File: src/rtl/dcmac_0_mac_rx_stats_tdm_gen.sv
// dcmac_0_mac_rx_stats_tdm_gen
// Per-port RX statistics TDM generator. It buffers one 79-bit stats vector
// per channel in a small FIFO and arbitrates round-robin across channels.
// It emits one (valid, id, stats) word per cycle from an output register.
// Counter-clear requests (i_clr) are registered to o_ts_rst/o_ts_rst_id in
// the same output stage. The cleared channel is flushed and masked in the
// request cycle.
// Optional: define DCMAC_0_RX_STATS_TDM_DROP_CNT_EN to add o_drop_cnt, a
// saturating count of dropped samples that is cleared by any i_clr.
module dcmac_0_mac_rx_stats_tdm_gen #(
    parameter int unsigned NUM_CH     = 6,
    parameter int unsigned FIFO_DEPTH = 2
) (
    input  logic                 stats_clk,
    input  logic                 stats_rst,
    input  logic [NUM_CH-1:0]    i_ch_valid,
    input  logic [NUM_CH*79-1:0] i_ch_stats,
    input  logic                 i_clr,
    input  logic [5:0]           i_clr_id,
    output logic                 o_tdm_stats_valid,
    output logic [5:0]           o_tdm_stats_id,
    output logic [78:0]          o_tdm_stats,
    output logic                 o_ts_rst,
    output logic [5:0]           o_ts_rst_id
`ifdef DCMAC_0_RX_STATS_TDM_DROP_CNT_EN
    ,
    output logic [31:0]          o_drop_cnt
`endif
);

    localparam int unsigned PTR_W = (FIFO_DEPTH > 1) ? $clog2(FIFO_DEPTH) : 1;
    localparam int unsigned CNT_W = $clog2(FIFO_DEPTH + 1);
    localparam logic [CNT_W-1:0] DEPTH_C = CNT_W'(FIFO_DEPTH);

    // Per-channel FIFO storage and bookkeeping
    logic [78:0]      mem_q    [NUM_CH][FIFO_DEPTH];
    logic [PTR_W-1:0] rd_ptr_q [NUM_CH];
    logic [PTR_W-1:0] rd_ptr_d [NUM_CH];
    logic [PTR_W-1:0] wr_ptr_q [NUM_CH];
    logic [PTR_W-1:0] wr_ptr_d [NUM_CH];
    logic [CNT_W-1:0] cnt_q    [NUM_CH];
    logic [CNT_W-1:0] cnt_d    [NUM_CH];
    logic [NUM_CH-1:0] drop_flag_q, drop_flag_d;

    logic [5:0] rr_ptr_q, rr_ptr_d;

    // Per-cycle control
    logic [NUM_CH-1:0] clr_hit, req, pop, push, drop;
    logic              gnt_found;
    logic [5:0]        gnt_id;
    logic [78:0]       gnt_data;

    // Output stage
    logic        valid_q, valid_d;
    logic [5:0]  id_q, id_d;
    logic [78:0] stats_q, stats_d;
    logic        ts_rst_q, ts_rst_d;
    logic [5:0]  ts_rst_id_q, ts_rst_id_d;

    // Clear masking and round-robin grant search from rr_ptr upward
    always_comb begin
        clr_hit   = '0;
        req       = '0;
        pop       = '0;
        gnt_found = 1'b0;
        gnt_id    = '0;
        gnt_data  = '0;
        rr_ptr_d  = rr_ptr_q;
        for (int unsigned k = 0; k < NUM_CH; k++) begin
            clr_hit[k] = i_clr && (i_clr_id == 6'(k));
            req[k]     = (cnt_q[k] != '0) && !clr_hit[k];
        end
        // Split search avoids a modulo index: first rr_ptr..NUM_CH-1, then wrap.
        for (int unsigned k = 0; k < NUM_CH; k++) begin
            if (!gnt_found && req[k] && (k >= 32'(rr_ptr_q))) begin
                gnt_found = 1'b1;
                gnt_id    = 6'(k);
            end
        end
        for (int unsigned k = 0; k < NUM_CH; k++) begin
            if (!gnt_found && req[k] && (k < 32'(rr_ptr_q))) begin
                gnt_found = 1'b1;
                gnt_id    = 6'(k);
            end
        end
        for (int unsigned k = 0; k < NUM_CH; k++) begin
            if (gnt_found && (gnt_id == 6'(k))) begin
                pop[k]   = 1'b1;
                gnt_data = mem_q[k][rd_ptr_q[k]];
                gnt_data[0] = gnt_data[0] | drop_flag_q[k];
                rr_ptr_d = (k + 1 == NUM_CH) ? 6'd0 : 6'(k + 1);
            end
        end
    end

    // Push/drop decisions and per-channel next state
    always_comb begin
        push        = '0;
        drop        = '0;
        drop_flag_d = drop_flag_q;
        for (int unsigned k = 0; k < NUM_CH; k++) begin
            rd_ptr_d[k] = rd_ptr_q[k];
            wr_ptr_d[k] = wr_ptr_q[k];
            cnt_d[k]    = cnt_q[k];
            if (i_ch_valid[k] && !clr_hit[k]) begin
                if ((cnt_q[k] < DEPTH_C) || pop[k]) begin
                    push[k] = 1'b1;
                end else begin
                    drop[k] = 1'b1;
                end
            end
            if (clr_hit[k]) begin
                rd_ptr_d[k]    = '0;
                wr_ptr_d[k]    = '0;
                cnt_d[k]       = '0;
                drop_flag_d[k] = 1'b0;
            end else begin
                if (push[k]) begin
                    wr_ptr_d[k] = wr_ptr_q[k] + 1'b1;
                end
                if (pop[k]) begin
                    rd_ptr_d[k] = rd_ptr_q[k] + 1'b1;
                end
                if (push[k] && !pop[k]) begin
                    cnt_d[k] = cnt_q[k] + 1'b1;
                end else if (pop[k] && !push[k]) begin
                    cnt_d[k] = cnt_q[k] - 1'b1;
                end
                if (drop[k]) begin
                    drop_flag_d[k] = 1'b1;
                end else if (pop[k]) begin
                    drop_flag_d[k] = 1'b0;
                end
            end
        end
    end

    // Output stage next values; idle cycles carry zero id/stats
    always_comb begin
        valid_d     = gnt_found;
        id_d        = gnt_found ? gnt_id : '0;
        stats_d     = gnt_found ? gnt_data : '0;
        ts_rst_d    = i_clr;
        ts_rst_id_d = i_clr ? i_clr_id : '0;
    end

    // FIFO payload write (no reset needed; validity is tracked by cnt_q)
    always_ff @(posedge stats_clk) begin
        for (int unsigned k = 0; k < NUM_CH; k++) begin
            if (push[k]) begin
                mem_q[k][wr_ptr_q[k]] <= i_ch_stats[79*k +: 79];
            end
        end
    end

    // Control state and output registers
    always_ff @(posedge stats_clk) begin
        if (stats_rst) begin
            for (int unsigned k = 0; k < NUM_CH; k++) begin
                rd_ptr_q[k] <= '0;
                wr_ptr_q[k] <= '0;
                cnt_q[k]    <= '0;
            end
            drop_flag_q <= '0;
            rr_ptr_q    <= '0;
            valid_q     <= 1'b0;
            id_q        <= '0;
            stats_q     <= '0;
            ts_rst_q    <= 1'b0;
            ts_rst_id_q <= '0;
        end else begin
            for (int unsigned k = 0; k < NUM_CH; k++) begin
                rd_ptr_q[k] <= rd_ptr_d[k];
                wr_ptr_q[k] <= wr_ptr_d[k];
                cnt_q[k]    <= cnt_d[k];
            end
            drop_flag_q <= drop_flag_d;
            rr_ptr_q    <= rr_ptr_d;
            valid_q     <= valid_d;
            id_q        <= id_d;
            stats_q     <= stats_d;
            ts_rst_q    <= ts_rst_d;
            ts_rst_id_q <= ts_rst_id_d;
        end
    end

    assign o_tdm_stats_valid = valid_q;
    assign o_tdm_stats_id    = id_q;
    assign o_tdm_stats       = stats_q;
    assign o_ts_rst          = ts_rst_q;
    assign o_ts_rst_id       = ts_rst_id_q;

`ifdef DCMAC_0_RX_STATS_TDM_DROP_CNT_EN
    logic [31:0] drop_cnt_q, drop_cnt_d;
    logic [6:0]  drop_num;
    logic [32:0] drop_sum;

    // Saturating drop counter; any clear request zeroes it
    always_comb begin
        drop_num = '0;
        for (int unsigned k = 0; k < NUM_CH; k++) begin
            drop_num = drop_num + 7'(drop[k]);
        end
        drop_sum   = {1'b0, drop_cnt_q} + 33'(drop_num);
        drop_cnt_d = drop_sum[32] ? '1 : drop_sum[31:0];
        if (i_clr) begin
            drop_cnt_d = '0;
        end
    end

    // Drop counter register
    always_ff @(posedge stats_clk) begin
        if (stats_rst) begin
            drop_cnt_q <= '0;
        end else begin
            drop_cnt_q <= drop_cnt_d;
        end
    end

    assign o_drop_cnt = drop_cnt_q;
`endif

endmodule

File: config.mk
export PLATFORM = ihp-sg13g2
export DESIGN_NAME = dcmac_0_mac_rx_stats_tdm_gen
export DESIGN_NICKNAME = d
export VERILOG_FILES = /design/src/rtl/dcmac_0_mac_rx_stats_tdm_gen.sv
export SDC_FILE = /design/constraint.sdc
export NUM_CORES = 1
export LEC_CHECK = 0
export BUFFER_PORTS_ARGS = -buffer_cell sg13g2_buf_4
export CAP_MARGIN = 5
export CORE_MARGIN = 24
export CORE_UTILIZATION = 58
export DETAILED_ROUTE_END_ITERATION = 8
export GPL_ROUTABILITY_DRIVEN = 0
export PLACE_DENSITY = 0.82
export SLEW_MARGIN = 20
export SYNTH_ARGS = -nofsm -noshare
export SYNTH_HDL_FRONTEND = slang
export SYNTH_SLANG_ARGS = --single-unit
File: constraint.sdc
create_clock -name stats_clk -period 2.6 [get_ports stats_clk]
set_input_delay 0.26 -clock stats_clk [delete_from_list [all_inputs] [get_ports stats_clk]]
set_output_delay 0.26 -clock stats_clk [all_outputs]
set_load 0.01 [all_outputs]
File: ihp-sg13g2_excerpts/config.mk
# Excerpt of ihp-sg13g2/config.mk
# The design's config.mk overrides what is set with ?=.
export DONT_USE_CELLS += \
sg13g2_lgcp_1 \
sg13g2_sighold \
sg13g2_slgcp_1 \
sg13g2_dfrbp_2
export IO_PLACER_V ?= Metal2
export IO_PLACER_H ?= Metal3
export MIN_ROUTING_LAYER    ?= Metal2
export MAX_ROUTING_LAYER    ?= Metal5
File: ihp-sg13g2_excerpts/tech.lef
# Excerpt of ihp-sg13g2/lef/sg13g2_tech.lef
LAYER Metal2
  TYPE ROUTING ;
  DIRECTION VERTICAL ;
  PITCH 0.48 ;
  WIDTH 0.20 ;
END Metal2
LAYER Metal3
  TYPE ROUTING ;
  DIRECTION HORIZONTAL ;
  PITCH 0.42 ;
  WIDTH 0.20 ;
END Metal3
LAYER Metal4
  TYPE ROUTING ;
  DIRECTION VERTICAL ;
  PITCH 0.48 ;
  WIDTH 0.20 ;
END Metal4
LAYER Metal5
  TYPE ROUTING ;
  DIRECTION HORIZONTAL ;
  PITCH 0.42 ;
  WIDTH 0.20 ;
END Metal5
# Excerpt of ihp-sg13g2/lef/sg13g2_stdcell.lef
SITE CoreSite
  CLASS CORE ;
  SIZE 0.48 BY 3.78 ;
END CoreSite
File: ihp-sg13g2_excerpts/setRC.tcl
# Excerpt of ihp-sg13g2/setRC.tcl
# kohm/um and pF/um, for estimates until the routed wires are extracted.
set_layer_rc -layer Metal2 -resistance 2.53519E-03 -capacitance 1.69121E-04
set_layer_rc -layer Metal3 -resistance 1.54329E-03 -capacitance 1.82832E-04
set_layer_rc -layer Metal4 -resistance 6.31424E-04 -capacitance 1.66454E-04
set_layer_rc -layer Metal5 -resistance 6.84051E-04 -capacitance 8.57431E-05
set_wire_rc -signal -resistance 2.07259E-03 -capacitance 1.73072E-04
set_wire_rc -clock -resistance 2.48603E-03 -capacitance 1.44812E-04
File: ihp-sg13g2_excerpts/cells.lib
/* Excerpt of the cell library that the flow read, with its values unchanged. It holds, for a
   selection of cell families, the type with the most total area after synthesis (run 1). Some cells
   of the worst setup path after synthesis (run 1) are included. Delay tables are given for some
   arcs of that path, cut to the rows and columns near its slews and loads. Where several tables fit
   an arc's edges, the slowest sets its delay; tables that set no delay on this path are left out.
   The other tables are samples, cut to their first index points. Other cells, attributes and tables
   are omitted. */
/* ihp-sg13g2/lib/sg13g2_stdcell_typ_1p20V_25C.lib */
library (sg13g2_stdcell_typ_1p20V_25C) {
  delay_model : table_lookup;
  capacitive_load_unit (1,pf);
  leakage_power_unit : "1pW";
  time_unit : "1ns";
  voltage_unit : "1V";
  nom_temperature : 25;
  nom_voltage : 1.2;
  operating_conditions (sg13g2_stdcell_typ_1p20V_25C) {
    process : 1;
    temperature : 25;
    voltage : 1.2;
  }
  power_lut_template (POWER_7x7ds1) {
    variable_1 : input_transition_time;
    variable_2 : total_output_net_capacitance;
  }
  lu_table_template (TIMING_DELAY_7x7ds1) {
    variable_1 : input_net_transition;
    variable_2 : total_output_net_capacitance;
  }
  power_lut_template (passive_POWER_7x1ds1) {
    variable_1 : input_transition_time;
  }
  cell (sg13g2_a21oi_1) {
    area : 9.072;
    cell_leakage_power : 114.477;
    pin (Y) {
      direction : "output";
      function : "!((A1*A2)+B1)";
      max_capacitance : 0.3;
    }
    pin (A1) {
      direction : "input";
      capacitance : 0.00301392;
    }
    pin (A2) {
      direction : "input";
      capacitance : 0.00304949;
    }
    pin (B1) {
      direction : "input";
      capacitance : 0.00287829;
    }
  }
  cell (sg13g2_and3_1) {
    area : 12.7008;
    pin (X) {
      direction : "output";
      function : "(A*B*C)";
      max_capacitance : 0.3;
      timing () {
        related_pin : "C";
        timing_sense : positive_unate;
        timing_type : combinational;
        cell_rise (TIMING_DELAY_7x7ds1) {
          index_1 ("0.0186, 0.0966");
          index_2 ("0.001, 0.0234");
          values ( \
            "0.102966, 0.178324", \
            "0.132, 0.208011" \
          );
        }
      }
    }
    pin (A) {
      direction : "input";
      capacitance : 0.00253572;
    }
    pin (B) {
      direction : "input";
      capacitance : 0.00251441;
    }
    pin (C) {
      direction : "input";
      capacitance : 0.00252248;
    }
  }
  cell (sg13g2_buf_1) {
    area : 7.2576;
    cell_leakage_power : 110.317;
    pin (X) {
      direction : "output";
      function : "A";
      max_capacitance : 0.3;
    }
    pin (A) {
      direction : "input";
      capacitance : 0.00226339;
    }
  }
  cell (sg13g2_buf_2) {
    area : 9.072;
    pin (X) {
      direction : "output";
      function : "A";
      max_capacitance : 0.6;
      timing () {
        related_pin : "A";
        timing_sense : positive_unate;
        timing_type : combinational;
        cell_rise (TIMING_DELAY_7x7ds1) {
          index_1 ("0.0186, 0.0966, 0.174, 0.3294");
          index_2 ("0.001, 0.0468, 0.078");
          values ( \
            "0.0560683, 0.126202, 0.169967", \
            "0.0935084, 0.164723, 0.20844", \
            "0.117733, 0.190429, 0.234213", \
            "0.152792, 0.229717, 0.272788" \
          );
        }
      }
    }
    pin (A) {
      direction : "input";
      capacitance : 0.00261926;
    }
  }
  cell (sg13g2_dfrbpq_1) {
    area : 48.9888;
    cell_leakage_power : 510.516;
    pin (Q) {
      direction : "output";
      function : "IQ";
      max_capacitance : 0.3;
    }
    pin (CLK) {
      direction : "input";
      capacitance : 0.00276968;
      internal_power () {
        rise_power (passive_POWER_7x1ds1) {
          index_1 ("0.0186, 0.0966, 0.174");
          values ( \
            "0.0110468, 0.0106605, 0.0106869" \
          );
        }
      }
    }
    pin (D) {
      direction : "input";
      capacitance : 0.00141962;
    }
    pin (RESET_B) {
      direction : "input";
      capacitance : 0.00508666;
    }
    ff (IQ,IQN) {
      clear : "RESET_B'";
      clocked_on : "CLK";
      next_state : "D";
    }
  }
  cell (sg13g2_mux2_1) {
    area : 18.144;
    cell_leakage_power : 246.339;
    pin (X) {
      direction : "output";
      function : "(!S*A0)+(S*A1)";
      max_capacitance : 0.3;
      timing () {
        related_pin : "S";
        timing_sense : negative_unate;
        timing_type : combinational;
        when : "(A0 * !A1)";
        cell_fall (TIMING_DELAY_7x7ds1) {
          index_1 ("0.0186, 0.0966");
          index_2 ("0.001, 0.0234");
          values ( \
            "0.138607, 0.204684", \
            "0.171992, 0.237997" \
          );
        }
      }
      internal_power () {
        related_pin : "S";
        rise_power (POWER_7x7ds1) {
          index_1 ("0.0186, 0.0966");
          index_2 ("0.001, 0.0234, 0.039");
          values ( \
            "0.00907677, 0.00945737, 0.00948487", \
            "0.00898543, 0.00934673, 0.00940513" \
          );
        }
      }
    }
    pin (A0) {
      direction : "input";
      capacitance : 0.00278055;
    }
    pin (A1) {
      direction : "input";
      capacitance : 0.00288461;
    }
    pin (S) {
      direction : "input";
      capacitance : 0.00505031;
    }
  }
  cell (sg13g2_nand3b_1) {
    area : 12.7008;
    pin (Y) {
      direction : "output";
      function : "!(!A_N*B*C)";
      max_capacitance : 0.3;
      timing () {
        related_pin : "B";
        timing_sense : negative_unate;
        timing_type : combinational;
        cell_fall (TIMING_DELAY_7x7ds1) {
          index_1 ("0.0186, 0.0966");
          index_2 ("0.001, 0.0234");
          values ( \
            "0.0562315, 0.19242", \
            "0.0810279, 0.225939" \
          );
        }
      }
    }
    pin (A_N) {
      direction : "input";
      capacitance : 0.00222256;
    }
    pin (B) {
      direction : "input";
      capacitance : 0.00297309;
    }
    pin (C) {
      direction : "input";
      capacitance : 0.00298984;
    }
  }
  cell (sg13g2_nor2b_1) {
    area : 9.072;
    cell_leakage_power : 130.258;
    pin (Y) {
      direction : "output";
      function : "!(A+!B_N)";
      max_capacitance : 0.3;
    }
    pin (A) {
      direction : "input";
      capacitance : 0.00292348;
    }
    pin (B_N) {
      direction : "input";
      capacitance : 0.00226593;
    }
  }
  cell (sg13g2_or4_1) {
    area : 14.5152;
    pin (X) {
      direction : "output";
      function : "(A+B+C+D)";
      max_capacitance : 0.3;
      timing () {
        related_pin : "B";
        timing_sense : positive_unate;
        timing_type : combinational;
        cell_fall (TIMING_DELAY_7x7ds1) {
          index_1 ("0.0186, 0.0966");
          index_2 ("0.001, 0.0234");
          values ( \
            "0.181325, 0.268258", \
            "0.207851, 0.294941" \
          );
        }
      }
    }
    pin (A) {
      direction : "input";
      capacitance : 0.00258785;
    }
    pin (B) {
      direction : "input";
      capacitance : 0.00249715;
    }
    pin (C) {
      direction : "input";
      capacitance : 0.00246439;
    }
    pin (D) {
      direction : "input";
      capacitance : 0.00238229;
    }
  }
}
* After elaboration in Yosys (flattened, before gate mapping)
Memory sizes are Yosys's and may differ from the RTL's.
Index checks and enable logic that the tools add are counted.
** Storage, ports and cells
- Register bits :: 102
- RAM bits :: 972
- Input port bits :: 489
- Output and inout bits :: 93
- Logic and storage cells :: 432
- Memories :: 4
** Memories
- mem_q :: words 6, width 158, read ports 6, clocked after Yosys merged registers in 0, wr ports 6, line 36 : logic [78:0] mem_q [NUM_CH][FIFO_DEPTH];
- cnt_q :: words 6, width 2, read ports 6, clocked after Yosys merged registers in 0, wr ports 6, line 41 : logic [CNT_W-1:0] cnt_q [NUM_CH];
- rd_ptr_q :: words 6, width 1, read ports 6, clocked after Yosys merged registers in 0, wr ports 6, line 37 : logic [PTR_W-1:0] rd_ptr_q [NUM_CH];
- wr_ptr_q :: words 6, width 1, read ports 6, clocked after Yosys merged registers in 0, wr ports 6, line 39 : logic [PTR_W-1:0] wr_ptr_q [NUM_CH];
** Cells by class
- Add/subtract/negate cells :: 24
- Magnitude comparators :: 36
- Equality and inequality tests :: 10
- Multiplexer cells :: 181
- Bitwise operators :: 38
- Reduce and logical (&&, ||, !) cells :: 126
** Operators with widths (number)
- 79-bit 2-to-1 mux :: 30
- 158-bit 2-to-1 mux :: 6
- 79-bit demux with 1-bit select :: 6
- 1-bit 2-to-1 mux :: 100
- 1-bit logical AND :: 65
- 6-bit 2-to-1 mux :: 10
- 2-bit 2-to-1 mux :: 24
- 1-bit logical NOT :: 29
- 6-bit by 2-bit == test with 1-bit output, second input constant :: 4
- 6-bit by 3-bit == test with 1-bit output, second input constant :: 4
- 2-bit >= comparator, second input constant :: 12
- 1-bit NOT with 2-bit output :: 12
- 1-bit bitwise OR :: 24
- 2-bit nonzero test :: 12
- 2-bit OR reduction :: 9
- 3-bit 2-to-1 mux :: 5
- 1-bit adder, second input constant :: 12
- 2-bit by 1-bit adder with 2-bit output, second input constant :: 6
- 6-bit by 1-bit == test with 1-bit output, second input constant :: 2
- 6-bit logical NOT :: 2
- 2-bit by 1-bit less-than comparator with 1-bit output, second input constant :: 6
- 2-bit less-than comparator, second input constant :: 6
- 2-bit by 1-bit subtractor with 2-bit output, second input constant :: 6
- 1-bit by 3-bit >= comparator with 1-bit output, first input constant :: 2
- other kinds (10) :: 21

* Logic depth before layout (Yosys ltp)
Gate-level depths: netlist (run 1).
- Depth in word-level cells :: 62
- Mapped depth :: 17

* Worst setup path after synthesis (run 1)
Ideal clock, no wire load.
- Path kind :: input -> register
- Start :: in i_clr_id[2]
- End :: mem mem_q[4][68] (netlist name)
- Library setup time :: 0.122 ns
- Arrival :: 2.047 ns
- Data required time :: 2.478 ns
- Slack :: 0.431 ns
- Stages :: 17
- Path buffers :: 8
- Path through :: buf_4 nor2b_1 and3_1 buf_2 nand3b_1 buf_2 and2_1 buf_1 or4_1 a221oi_1 buf_2 o21ai_1 nor3_2 buf_8 buf_8 buf_8 mux2_1
** RTL lines
- start, declared :: line 19 : input logic [5:0] i_clr_id,
- end, declared :: line 36

* Worst setup path in the final report (run 1)
- Start :: in i_clr_id[1]
- End :: reg stats_q[70], in the netlist o_tdm_stats[70]
** On the way
- Word-level cells in the longest chain between the ends :: 58
- Elaborated cells on any way between the ends :: 101
- Classes of those cells :: eq/ne: 10; mux: 29; bitwise: 1; reduce/logical: 61
** RTL lines
- 6-bit logical NOT :: line 70 : clr_hit[k] = i_clr && (i_clr_id == 6'(k));
- 1-bit logical AND :: line 70
- 1-bit logical NOT :: line 71 : req[k] = (cnt_q[k] != '0) && !clr_hit[k];
- 1-bit logical AND :: line 71
- 1-bit logical AND :: line 75 : if (!gnt_found && req[k] && (k >= 32'(rr_ptr_q))) begin
- 1-bit 2-to-1 mux :: line 75
- 1-bit logical NOT :: line 75
- 1-bit logical AND (2 in series) :: line 75
- [... 34 more ...]
- 1-bit logical AND (2 in series) :: line 81 : if (!gnt_found && req[k] && (k < 32'(rr_ptr_q))) begin
- 1-bit 2-to-1 mux :: line 81
- 1-bit logical NOT :: line 81
- 1-bit logical AND (2 in series) :: line 81
- 6-bit 2-to-1 mux :: line 81
- 6-bit logical NOT :: line 87 : if (gnt_found && (gnt_id == 6'(k))) begin
- 1-bit logical AND :: line 87
- 79-bit 2-to-1 mux (6 in series) :: line 87
- end signal, assigned :: line 181 : stats_q <= stats_d;
- end, declared :: line 56 : logic [78:0] stats_q, stats_d;
Parallel ways exist; a longest one is shown, timed or not.
A chain may end at the register's enable or synchronous reset.

* Use of the excerpt's cells after synthesis (run 1)
** Cells by type
- dfrbpq_1 :: number 1071, total area 52467.0 sq um
- mux2_1 :: number 1372, total area 24893.6 sq um
- a21oi_1 :: number 236, total area 2141.0 sq um
- buf_1 :: number 169, total area 1226.5 sq um
- nor2b_1 :: number 127, total area 1152.1 sq um
- buf_2 :: number 75, total area 680.4 sq um
- nand3b_1 :: number 5, total area 63.5 sq um
- and3_1 :: number 3, total area 38.1 sq um
- or4_1 :: number 1, total area 14.5 sq um
- other types (26) :: number 627, total area 7164.8 sq um
- total :: number 3686, total area 89841.6 sq um

* Cell delays on the worst setup path before layout (run 1)
Ideal clock, no wire load.
** Start of the path
- Path kind :: input -> register
- Arrival at the input port :: 0.2600 ns
** Arcs
- buf_4 :: pins A->X, edges rise->rise, input transition 0.0000 ns, load capacitance 0.0209 pF, cell delay 0.0771 ns
- nor2b_1 :: pins B_N->Y, edges rise->rise, input transition 0.0374 ns, load capacitance 0.0057 pF, cell delay 0.1074 ns
- and3_1 :: pins C->X, edges rise->rise, input transition 0.0656 ns, load capacitance 0.0027 pF, cell delay 0.1261 ns
- buf_2 :: pins A->X, edges rise->rise, input transition 0.0323 ns, load capacitance 0.0128 pF, cell delay 0.0807 ns
- nand3b_1 :: pins B->Y, edges rise->fall, input transition 0.0383 ns, load capacitance 0.0026 pF, cell delay 0.0722 ns
- buf_2 :: pins A->X, edges fall->fall, input transition 0.0512 ns, load capacitance 0.0137 pF, cell delay 0.0935 ns
- and2_1 :: pins A->X, edges fall->fall, input transition 0.0351 ns, load capacitance 0.0022 pF, cell delay 0.0666 ns
- buf_1 :: pins A->X, edges fall->fall, input transition 0.0194 ns, load capacitance 0.0085 pF, cell delay 0.0716 ns
- or4_1 :: pins B->X, edges fall->fall, input transition 0.0363 ns, load capacitance 0.0058 pF, cell delay 0.2059 ns
- a221oi_1 :: pins B1->Y, edges fall->rise, input transition 0.0510 ns, load capacitance 0.0027 pF, cell delay 0.1215 ns
- buf_2 :: pins A->X, edges rise->rise, input transition 0.1056 ns, load capacitance 0.0062 pF, cell delay 0.1044 ns
- o21ai_1 :: pins A2->Y, edges rise->fall, input transition 0.0288 ns, load capacitance 0.0159 pF, cell delay 0.1060 ns
- nor3_2 :: pins C->Y, edges fall->rise, input transition 0.1110 ns, load capacitance 0.0087 pF, cell delay 0.1086 ns
- buf_8 :: pins A->X, edges rise->rise, input transition 0.1033 ns, load capacitance 0.0610 pF, cell delay 0.1197 ns
- buf_8 :: pins A->X, edges rise->rise, input transition 0.0465 ns, load capacitance 0.0546 pF, cell delay 0.0905 ns
- buf_8 :: pins A->X, edges rise->rise, input transition 0.0413 ns, load capacitance 0.0510 pF, cell delay 0.0865 ns
- mux2_1 :: pins S->X, edges rise->fall, input transition 0.0394 ns, load capacitance 0.0014 pF, cell delay 0.1488 ns
** At the end point
- Arrival :: 2.0471 ns
- Data required time :: 2.4784 ns
- Slack :: 0.4313 ns

==> results of run 1 <==
==> area by class of cell <==
| type | instances | area [µm²] |
|---|---|---|
| Sequential cell | 1071 | 52500 |
| Multi-Input combinational cell | 2273 | 33800 |
| Fill cell | 5170 | 32100 |
| Timing Repair Buffer | 1382 | 18300 |
| Clock buffer | 189 | 8570 |
| Tie cell | 1074 | 7790 |
| Inverter | 15 | 81.6 |
| Clock inverter | 1 | 5.44 |
| Antenna cell | 1 | 5.44 |
==> placed cells by master, fill, tap and decap left out, types with 27 or more instances in the layout <==
master and count:
a21o_1 27, a21oi_1 235, a221oi_1 87, a22oi_1 102, buf_1 303, buf_16 189
buf_2 95, buf_4 606, buf_8 31, dfrbpq_1 1070, dlygate4sd3_1 347, mux2_1 1372
nor2_1 99, nor2b_1 127, nor3_1 74, tiehi 1071
==> routing by layer <==
metal   GRT usage (%)  share of wire, %  up-vias
Metal5              0             0.093        -
Metal2           35.2                52    16760
Metal3           23.2                44     1058
Metal4          0.371               3.9       18
Metal1              -                 -    17776
==> sequential cells by signal, summed over array words and instances, names as in the netlist <==
| signal | cells |
|---|---|
| cnt_q | 12 |
| drop_flag_q | 6 |
| mem_q | 948 |
| o_tdm_stats | 79 |
| o_tdm_stats_id | 3 |
| o_tdm_stats_valid | 1 |
| o_ts_rst | 1 |
| o_ts_rst_id | 6 |
| rd_ptr_q | 6 |
| rr_ptr_q | 3 |
| wr_ptr_q | 6 |
==> power groups by stage <==
| stage | combinational, mW | sequential [mW] | clock [mW] |
|---|---|---|---|
| after CTS | 21.6 | 34.6 | 15.7 |
| after global placement | 20.7 | 34.4 | 0 |
| after global routing | 23.7 | 35.2 | 16.4 |
| final | 22.0 | 34.7 | 15.8 |
| after detailed placement | 21.1 | 34.7 | 0 |
| after floorplan | 14.2 | 33.6 | 0 |
==> cell families after synthesis <==
group	synth area share, %
XOR/XNOR	0.145
other	0.0162
AND/OR/NAND/NOR	4.12
AO/OA/AOI/OAI	5.63
multiplexers	27.7
flip-flops	58.4
buffers and inverters	3.97
==> path summary, 6_finish.rpt <==
kind | start | end | slack, ns | cells after the start
worst min-delay path | i_clr_id[4] | o_ts_rst_id[4] | 0.05 | 2
worst max-delay path | i_clr_id[1] | o_tdm_stats[70] | 0.07 | 15
worst max register to register | rr_ptr_q[2] | o_tdm_stats[70] | 0.16 | 13
worst min register to register | drop_flag_q[3] | drop_flag_q[3] | 0.29 | 2
==> worst max-delay path: cells and delay by family <==
kind	cells	cell delay (ns)
buffers and inverters	6	1.21
and+or+nand+nor	6	0.92
AOI/OAI and AO/OA	3	0.40
==> repair_timing <==
| item | 4_1_cts | 5_1_grt |
|---|---|---|
| hold buffers | 298 | 49 |
| endpoints found under the setup margin | 0 | 22 |
| endpoints found under the hold margin | 538 | 61 |
| resized for setup | 0 | 8 |
| setup buffers | 0 | 4 |
==> per-stage QoR <==
stage                     setup WS [ns]  std cells  power, mW
after global routing          -0.000768       6006       75.3
after CTS                        0.0559       5952       71.9
after global placement          -0.0964       5464       55.2
after detailed placement         -0.120       5464       55.8
after floorplan                   0.431       4758       47.8
final                            0.0681       6006       72.6
==> impl_metrics.json, run 1 <==
{
  "ys.flop_type": "dfrbpq_1",
  "ant_nets": 0,
  "cp.arrival_ns": 2.79,
  "drc": 0,
  "dr.pass1.iters": 5,
  "max_cap_violations": 0,
  "fin_hold_ws_ns": 0.0542,
  "hp-class": "in2reg",
  "grt_pass1_vias": 36964,
  "ios": 582,
  "violations": "fanout limit",
  "cts_buffer_depth": 4,
  "route.metal4.wl_mm": 8.82,
  "power_density_nw_per_um2": 600,
  "pwr-share-seq_pct": 47.9,
  "drive_gt1_share_pct": 15.6,
  "yosys-top-cells-count": "mux2_1 (1372), dfrbpq_1 (1071), a21oi_1 (236)",
  "clk_pin_slew_worst_paths_ns": 0.02,
  "tightest_slew_ns": 0.564,
  "final_nets": 6489,
  "die_width_um": 442,
  "yosys_warnings": 1,
  "num_vias": 35612,
  "postSynthCellCount": 3686,
  "fp-row-count": 103,
  "clock_latency_ns": 0.41,
  "clockRootBuffer": "buf_16",
  "syn_area_per_cell_um2": 24.4,
  "synth_seq_area_share_pct": 58.4,
  "period_minus_slack_ns": 2.53,
  "grt_max_degree": 17,
  "critPathKind": "in2reg",
  "totalNegativeSetupSlack_ns": 0,
  "taps": 0,
  "vdd_ir_drop_max_v": 0.0142,
  "ys_types": 35,
  "wl_metal2_mm": 117,
  "drt_wl_total_mm": 226,
  "max_freq_mhz": 395,
  "p_sw_mw": 19.0,
  "overflow": 0,
  "synth_area_um2": 89800,
  "cts_tree": "built",
  "drt-wirelength-per-cell_um": 37.6,
  "period_share_pct": 97.4,
  "crit_required_ns": 2.86,
  "synth_seq_cells": 1071,
  "htreeDepth": 5,
  "die_h_um": 442,
  "dpl_cell_area_um2": 107000,
  "io_buffers": 578,
  "post-route-util_pct": 79.0,
  "start_util_pct": 58.7,
  "numCtsBuffers": 183,
  "p_leak_nw": 3200,
  "vias_per_cell": 5.93,
  "drv_slew": 0,
  "drv_fanout": 1,
  "status": "complete, but fails checks",
  "crit_path_end_kind": "register",
  "wl_metal3_mm": 99.5,
  "skew_ns": 0.0204,
  "hold_viol": 0,
  "timing.slew.headroom_pct": 77.5,
  "syn_to_final_growth_pct": 34.7,
  "combPwrFrac_pct": 30.3,
  "clockPowerShare_pct": 21.8,
  "antenna_found_initial": 2,
  "grt_pass1_wl_mm": 315,
  "internal_power_mw": 53.5,
  "rsz0062_at_grt": "true",
  "fin_area_um2": 121000,
  "crit_fanout": 8,
  "dp_hpwl_mm": 171,
  "max_stage_delay_ns": 0.37,
  "cts.sinks": 1071,
  "synth_top_area_share_pct": 58.4,
  "start_kind": "input pin",
  "swShare_pct": 26.2,
  "synth_top_area_cell": "dfrbpq_1",
  "worst_path_max_delay_cell": "dlygate4sd3_1",
  "die-area_um2": 195000,
  "yosysMostFrequentCell": "mux2_1",
  "drtIter0Drc": 2417,
  "cp_cell_sequence": "dlygate4sd3_1 -> buf_4 -> nor2b_1 -> and3_1 -> nand3b_1 -> nand2_1 -> and3_1 -> a21oi_1 -> buf_2 -> nor2_1 -> buf_2 -> buf_1 -> buf_1 -> a22oi_1 -> a21oi_1",
  "finalSetupViolCount": 0,
  "grt_use_total_pct": 14.4,
  "coreArea_um2": 153000,
  "synthTopCellsByArea": "dfrbpq_1 (58%), mux2_1 (28%), a21oi_1 (2.4%), a221oi_1 (1.4%), buf_1 (1.4%)"
}
(Power assumes the default switching activity.)
==> inputs of run 2 (changes only) <==
==> constraint.sdc (replaced) <==
create_clock -name stats_clk -period 2.72 [get_ports stats_clk]
set_input_delay 0.272 -clock stats_clk [delete_from_list [all_inputs] [get_ports stats_clk]]
set_output_delay 0.272 -clock stats_clk [all_outputs]
set_load 0.01 [all_outputs]
==> run 2 against run 1 <==
  * The run still ends with fanout limit unresolved
  * Final cell count hardly changed
  * Setup slack worse by 0.066 ns
  * Global-route usage about the same
  * Clock skew is 0.00083 ns lower
  * Count of clock-buffer cells in the layout did not move
  * First-iteration DRC count down 4.2%
  * Hold slack improved by 0.012 ns
  * Non-clock buffer count shrank 1
  * Clock power shrank 4%
  * Die area unchanged
  * Critical endpoint is now mem_q[5][133]
==> impl_metrics.json, run 2 (same netlist as run 1, synthesis figures left out) <==
{
  "status": "complete, but fails checks",
  "grt_use_total_pct": 14.4,
  "num_vias": 35502,
  "syn_to_final_growth_pct": 34.3,
  "period_minus_slack_ns": 2.72,
  "final_common_cell": "mux2_1",
  "cts_tree": "built",
  "hold_path_end": "cnt_q[0][1]",
  "r2r_cells": 13,
  "crit_top_cell": "buf_4",
  "taps": 0,
  "hold_path_depth": 3,
  "power_density_nw_per_um2": 574,
  "cts.sinks": 1071,
  "vias_per_cell": 5.91,
  "crit_required_ns": 2.99,
  "clock_latency_ns": 0.41,
  "io_buffers": 578,
  "clockRootBuffer": "buf_16",
  "start_util_pct": 58.7,
  "grt_pass1_wl_mm": 315,
  "vdd_ir_drop_max_v": 0.0137,
  "drtIter0Drc": 2316,
  "drt_wl_total_mm": 224,
  "crit_buf_inv": 6,
  "cp_top_family": "buffers and inverters",
  "dp_hpwl_mm": 169,
  "worst_path_max_delay_cell": "dlygate4sd3_1",
  "overflow": 0,
  "reg2reg_from": "cnt_q[0][1]",
  "timing.slew.headroom_pct": 78.1,
  "r2r_end": "mem_q[5][133]",
  "dp_slack_ns": -0.0778,
  "htreeDepth": 5,
  "numCtsBuffers": 183,
  "skew_ns": 0.0196,
  "clk_pin_slew_worst_paths_ns": 0.03,
  "coreArea_um2": 153000,
  "tightest_slew_ns": 0.549,
  "cp_cell_sequence": "dlygate4sd3_1 -> buf_4 -> or2_2 -> nor3_2 -> a221oi_1 -> buf_1 -> or2_1 -> a221oi_1 -> nand2_1 -> o21ai_1 -> nand4_1 -> buf_4 -> buf_4 -> buf_2 -> mux2_1",
  "setup_ws_ns": 0.00167,
  "period_share_pct": 99.9,
  "layout_common_cells": "mux2_1 (1372), dfrbpq_1 (1071), tiehi (1071)",
  "grt_max_degree": 17,
  "final_nets": 6488,
  "crit_fanout": 8,
  "start_kind": "input pin",
  "die_h_um": 442,
  "p_leak_nw": 3210,
  "hp-class": "in2reg",
  "fp-row-count": 103,
  "reg2reg_setup_slack_ns": 0.13,
  "dr.pass1.iters": 5,
  "antenna_found_initial": 0,
  "max_stage_delay_ns": 0.40,
  "die_width_um": 442,
  "finalSetupViolCount": 0,
  "power_mw": 69.3,
  "drv_fanout": 1,
  "drive_gt1_share_pct": 15.2,
  "ant_nets": 0,
  "cp.arrival_ns": 2.99,
  "largest_reg_flops": 948,
  "violations": "fanout limit",
  "drc": 0,
  "cts_buffer_depth": 4,
  "grt_pass1_vias": 36892,
  "hold_viol": 0,
  "drt-wirelength-per-cell_um": 37.4,
  "ios": 582,
  "die-area_um2": 195000,
  "crit_path_end_kind": "register",
  "max_freq_mhz": 368,
  "fin_hold_ws_ns": 0.0665,
  "max_cap_violations": 0,
  "num_antenna_cells": 0,
  "critPathKind": "in2reg",
  "min_from": "i_ch_valid[0]",
  "drv_slew": 0
}
run 2: timing repair:
item / 4_1_cts / 5_1_grt
setup buffers: 0 / 9
endpoints found under the hold margin: 559 / 21
hold buffers: 321 / 18
gates resized for setup: 0 / 10
setup endpoints to repair: 0 / 159
run 2: metal layers:
metal | vias up | track usage [%] | routed length [µm]
Metal1 | 17768 | - | -
Metal2 | 16644 | 35.5 | 117000
Metal3 | 1078 | 22.7 | 97600
Metal4 | 12 | 0.407 | 9070
Metal5 | - | 0 | 94
run 2: worst reg2reg max path, stage by stage, from the launching register on:
cell and delay [ns]:
dfrbpq_1 0.25, nor2_2 0.22, and2_1 0.14, a221oi_1 0.13, buf_1 0.13, or2_1 0.12
a221oi_1 0.22, nand2_1 0.18, o21ai_1 0.22, nand4_1 0.22, buf_4 0.17, buf_4 0.12
buf_2 0.15, mux2_1 0.17
run 2: layout make-up:
| class | count | area [µm²] |
|---|---|---|
| Clock inverter | 1 | 5.44 |
| Clock buffer | 189 | 8570 |
| Multi-Input combinational cell | 2273 | 33800 |
| Timing Repair Buffer | 1381 | 17900 |
| Tie cell | 1074 | 7790 |
| Sequential cell | 1071 | 52500 |
| Fill cell | 5199 | 32400 |
| Inverter | 15 | 81.6 |
run 2: where the power goes:
part / total, mW / switching, mW / internal (mW)
logic: 21.0 / 10.6 / 10.4
clock network: 15.1 / 4.98 / 10.1
registers: 33.2 / 2.59 / 30.6
run 2: per-stage QoR:
step                setup TNS, ns  util (%)  std cells  instance area (µm²)
global placement          -0.0403      69.5       5466               106000
finish                          0      78.8       6004               121000
detailed placement         -0.140      69.5       5466               106000
global route              -0.0692      78.8       6004               121000
floorplan                       0         -       4758                97600
CTS                             0      78.6       5977               120000
run 2: worst max path at each step:
stage                           start              end  slack, ns  cells past startpoint
after floorplan           i_clr_id[2]     mem_q[4][68]       0.54                     17
after global placement    i_clr_id[3]  o_tdm_stats[12]      -0.04                     15
after detailed placement  i_clr_id[3]  o_tdm_stats[12]      -0.08                     15
after CTS                 i_clr_id[3]  o_tdm_stats[12]      0.009                     16
after global routing      i_clr_id[5]    mem_q[5][133]      -0.02                     15
final                     i_clr_id[5]    mem_q[5][133]      0.002                     15
==> inputs of run 3 (changes only) <==
--- a/config.mk
+++ b/config.mk
@@ -5,7 +5,7 @@
 export SDC_FILE = /design/constraint.sdc
 export NUM_CORES = 1
 export LEC_CHECK = 0
-export BUFFER_PORTS_ARGS = -buffer_cell sg13g2_buf_4
+export BUFFER_PORTS_ARGS = -buffer_cell sg13g2_buf_2
 export CAP_MARGIN = 5
 export CORE_MARGIN = 24
 export CORE_UTILIZATION = 58
==> run 3 against run 2 <==
  * The flow still finishes with violations (fanout limit)
  * Count of clock-buffer cells in the layout unchanged
  * Clock skew down 0.0044 ns
  * Final cell count grew 0.32%
  * Fmax up 1.1%
  * Hold slack better by 0.0062 ns
  * Non-clock buffer count up 19
  * Via count grew 1.3%
  * Critical path type unchanged
==> impl_metrics.json, run 3 (same netlist as run 1, synthesis figures left out) <==
{
  "status": "complete, but fails checks",
  "violations": "fanout limit",
  "grt_pass1_vias": 36075,
  "final_common_cell": "mux2_1",
  "dp_hpwl_mm": 170,
  "drive_gt1_share_pct": 15.0,
  "syn_to_final_growth_pct": 31.3,
  "numCtsBuffers": 183,
  "drtIter0Drc": 2725,
  "reg2reg_from": "cnt_q[0][1]",
  "p_leak_nw": 3320,
  "r2r_end": "mem_q[1][49]",
  "max_freq_mhz": 372,
  "die-area_um2": 195000,
  "hp-class": "in2reg",
  "ios": 582,
  "taps": 0,
  "skew_ns": 0.0152,
  "cts.sinks": 1071,
  "drv_fanout": 1,
  "crit_path_end": "mem_q[4][4]",
  "max_cap_violations": 0,
  "drc": 0,
  "r2r_cells": 13,
  "io_buffers": 578,
  "crit_fanout": 8,
  "tightest_slew_ns": 0.498,
  "period_share_pct": 98.9,
  "die_h_um": 442,
  "start_kind": "input pin",
  "coreArea_um2": 153000,
  "drv_slew": 0,
  "grt_use_total_pct": 13.7,
  "clockRootBuffer": "buf_16",
  "overflow": 0,
  "fin_area_um2": 118000,
  "start_util_pct": 58.7,
  "critPathKind": "in2reg",
  "htreeDepth": 5,
  "dp.cells": 5461,
  "grt_pass1_wl_mm": 301,
  "clk_pin_slew_worst_paths_ns": 0.03,
  "num_antenna_cells": 0,
  "crit_path_end_kind": "register",
  "nFillCells": 5300,
  "final_nets": 6507,
  "drt-wirelength-per-cell_um": 37.7,
  "final_cells": 6023,
  "hold_viol": 0,
  "cts_buffer_depth": 4,
  "cts_tree": "built",
  "ant_nets": 0,
  "power_mw": 69.1,
  "power_density_nw_per_um2": 585,
  "drt_wl_total_mm": 227,
  "vias_per_cell": 5.97,
  "largest_reg_flops": 948,
  "finalSetupViolCount": 0,
  "layout_common_cells": "mux2_1 (1372), dfrbpq_1 (1071), tiehi (1071)",
  "cp.arrival_ns": 2.96,
  "antenna_found_initial": 1,
  "clock_latency_ns": 0.41,
  "dpl_cell_area_um2": 103000,
  "reg2reg_setup_slack_ns": 0.12,
  "die_width_um": 442,
  "period_minus_slack_ns": 2.69,
  "startpoint": "i_clr_id[1]",
  "num_vias": 35950,
  "vdd_ir_drop_max_v": 0.0305,
  "fp-row-count": 103,
  "dr.pass1.iters": 5,
  "grt_max_degree": 17,
  "timing.slew.headroom_pct": 80.1,
  "crit_required_ns": 2.99
}
run 3: critical path, cell delays in order:
cell and delay [ns]:
dlygate4sd3_1 0.36, buf_2 0.12, inv_1 0.10, nor4_2 0.23, nand3_1 0.20, and2_1 0.14
or4_1 0.24, a221oi_1 0.23, o21ai_1 0.21, nor3_2 0.15, buf_2 0.19, buf_1 0.26
mux2_1 0.25
run 3: layer usage:
metal	routed length [µm]	GRT usage (%)	part of all wire (%)
Metal3	98800	22.7	44
Metal2	117000	32.6	52
Metal4	10500	0.584	4.6
Metal5	365	0.0641	0.16
run 3: repair_timing:
item,in CTS,in global routing
setup endpoints to repair,0,189
setup buffers,0,7
endpoints found under the hold margin,298,296
hold buffers,181,184
gates resized for setup,0,10
run 3: where the power goes:
group / internal [mW] / total (mW) / switching (mW)
Combinational: 10.1 / 20.8 / 10.7
Clock: 10.1 / 15.1 / 4.97
Sequential: 30.6 / 33.2 / 2.58
Total: 50.8 / 69.1 / 18.3
run 3: metrics by stage:
step	util (%)	setup TNS [ns]	hold WS (ns)	worst slack [ns]
after floorplan	-	0	0.263	0.539
after CTS	75.1	0	0.000166	0.00220
final	77.1	0	0.0727	0.0299
after global routing	77.1	-0.000600	-0.00595	-0.000600
after detailed placement	67.5	-0.177	0.280	-0.106
after global placement	67.5	-0.0430	0.278	-0.0430
run 3: cell type report:
cell class | instances | area (µm²) | share of cell area [%]
Sequential cell | 1071 | 52500 | 44.5
Clock buffer | 189 | 8570 | 7.27
Multi-Input combinational cell | 2273 | 33800 | 28.7
Tie cell | 1074 | 7790 | 6.61
Timing Repair Buffer | 1400 | 15300 | 12.9
Clock inverter | 1 | 5.44 | 0.00461
Inverter | 15 | 81.6 | 0.0692
run 3: worst min path at each step:
| stage | from | end | slack [ns] | depth (start not counted) |
|---|---|---|---|---|
| after detailed placement | drop_flag_q[3] | drop_flag_q[3] | 0.28 | 2 |
| final | i_ch_stats[316] | mem_q[4][0] | 0.07 | 2 |
| after global placement | drop_flag_q[0] | drop_flag_q[0] | 0.28 | 2 |
| after floorplan | drop_flag_q[0] | drop_flag_q[0] | 0.26 | 2 |
| after global routing | i_ch_stats[286] | mem_q[3][128] | -0.006 | 2 |
| after CTS | i_ch_stats[110] | mem_q[1][31] | 0.0002 | 2 |
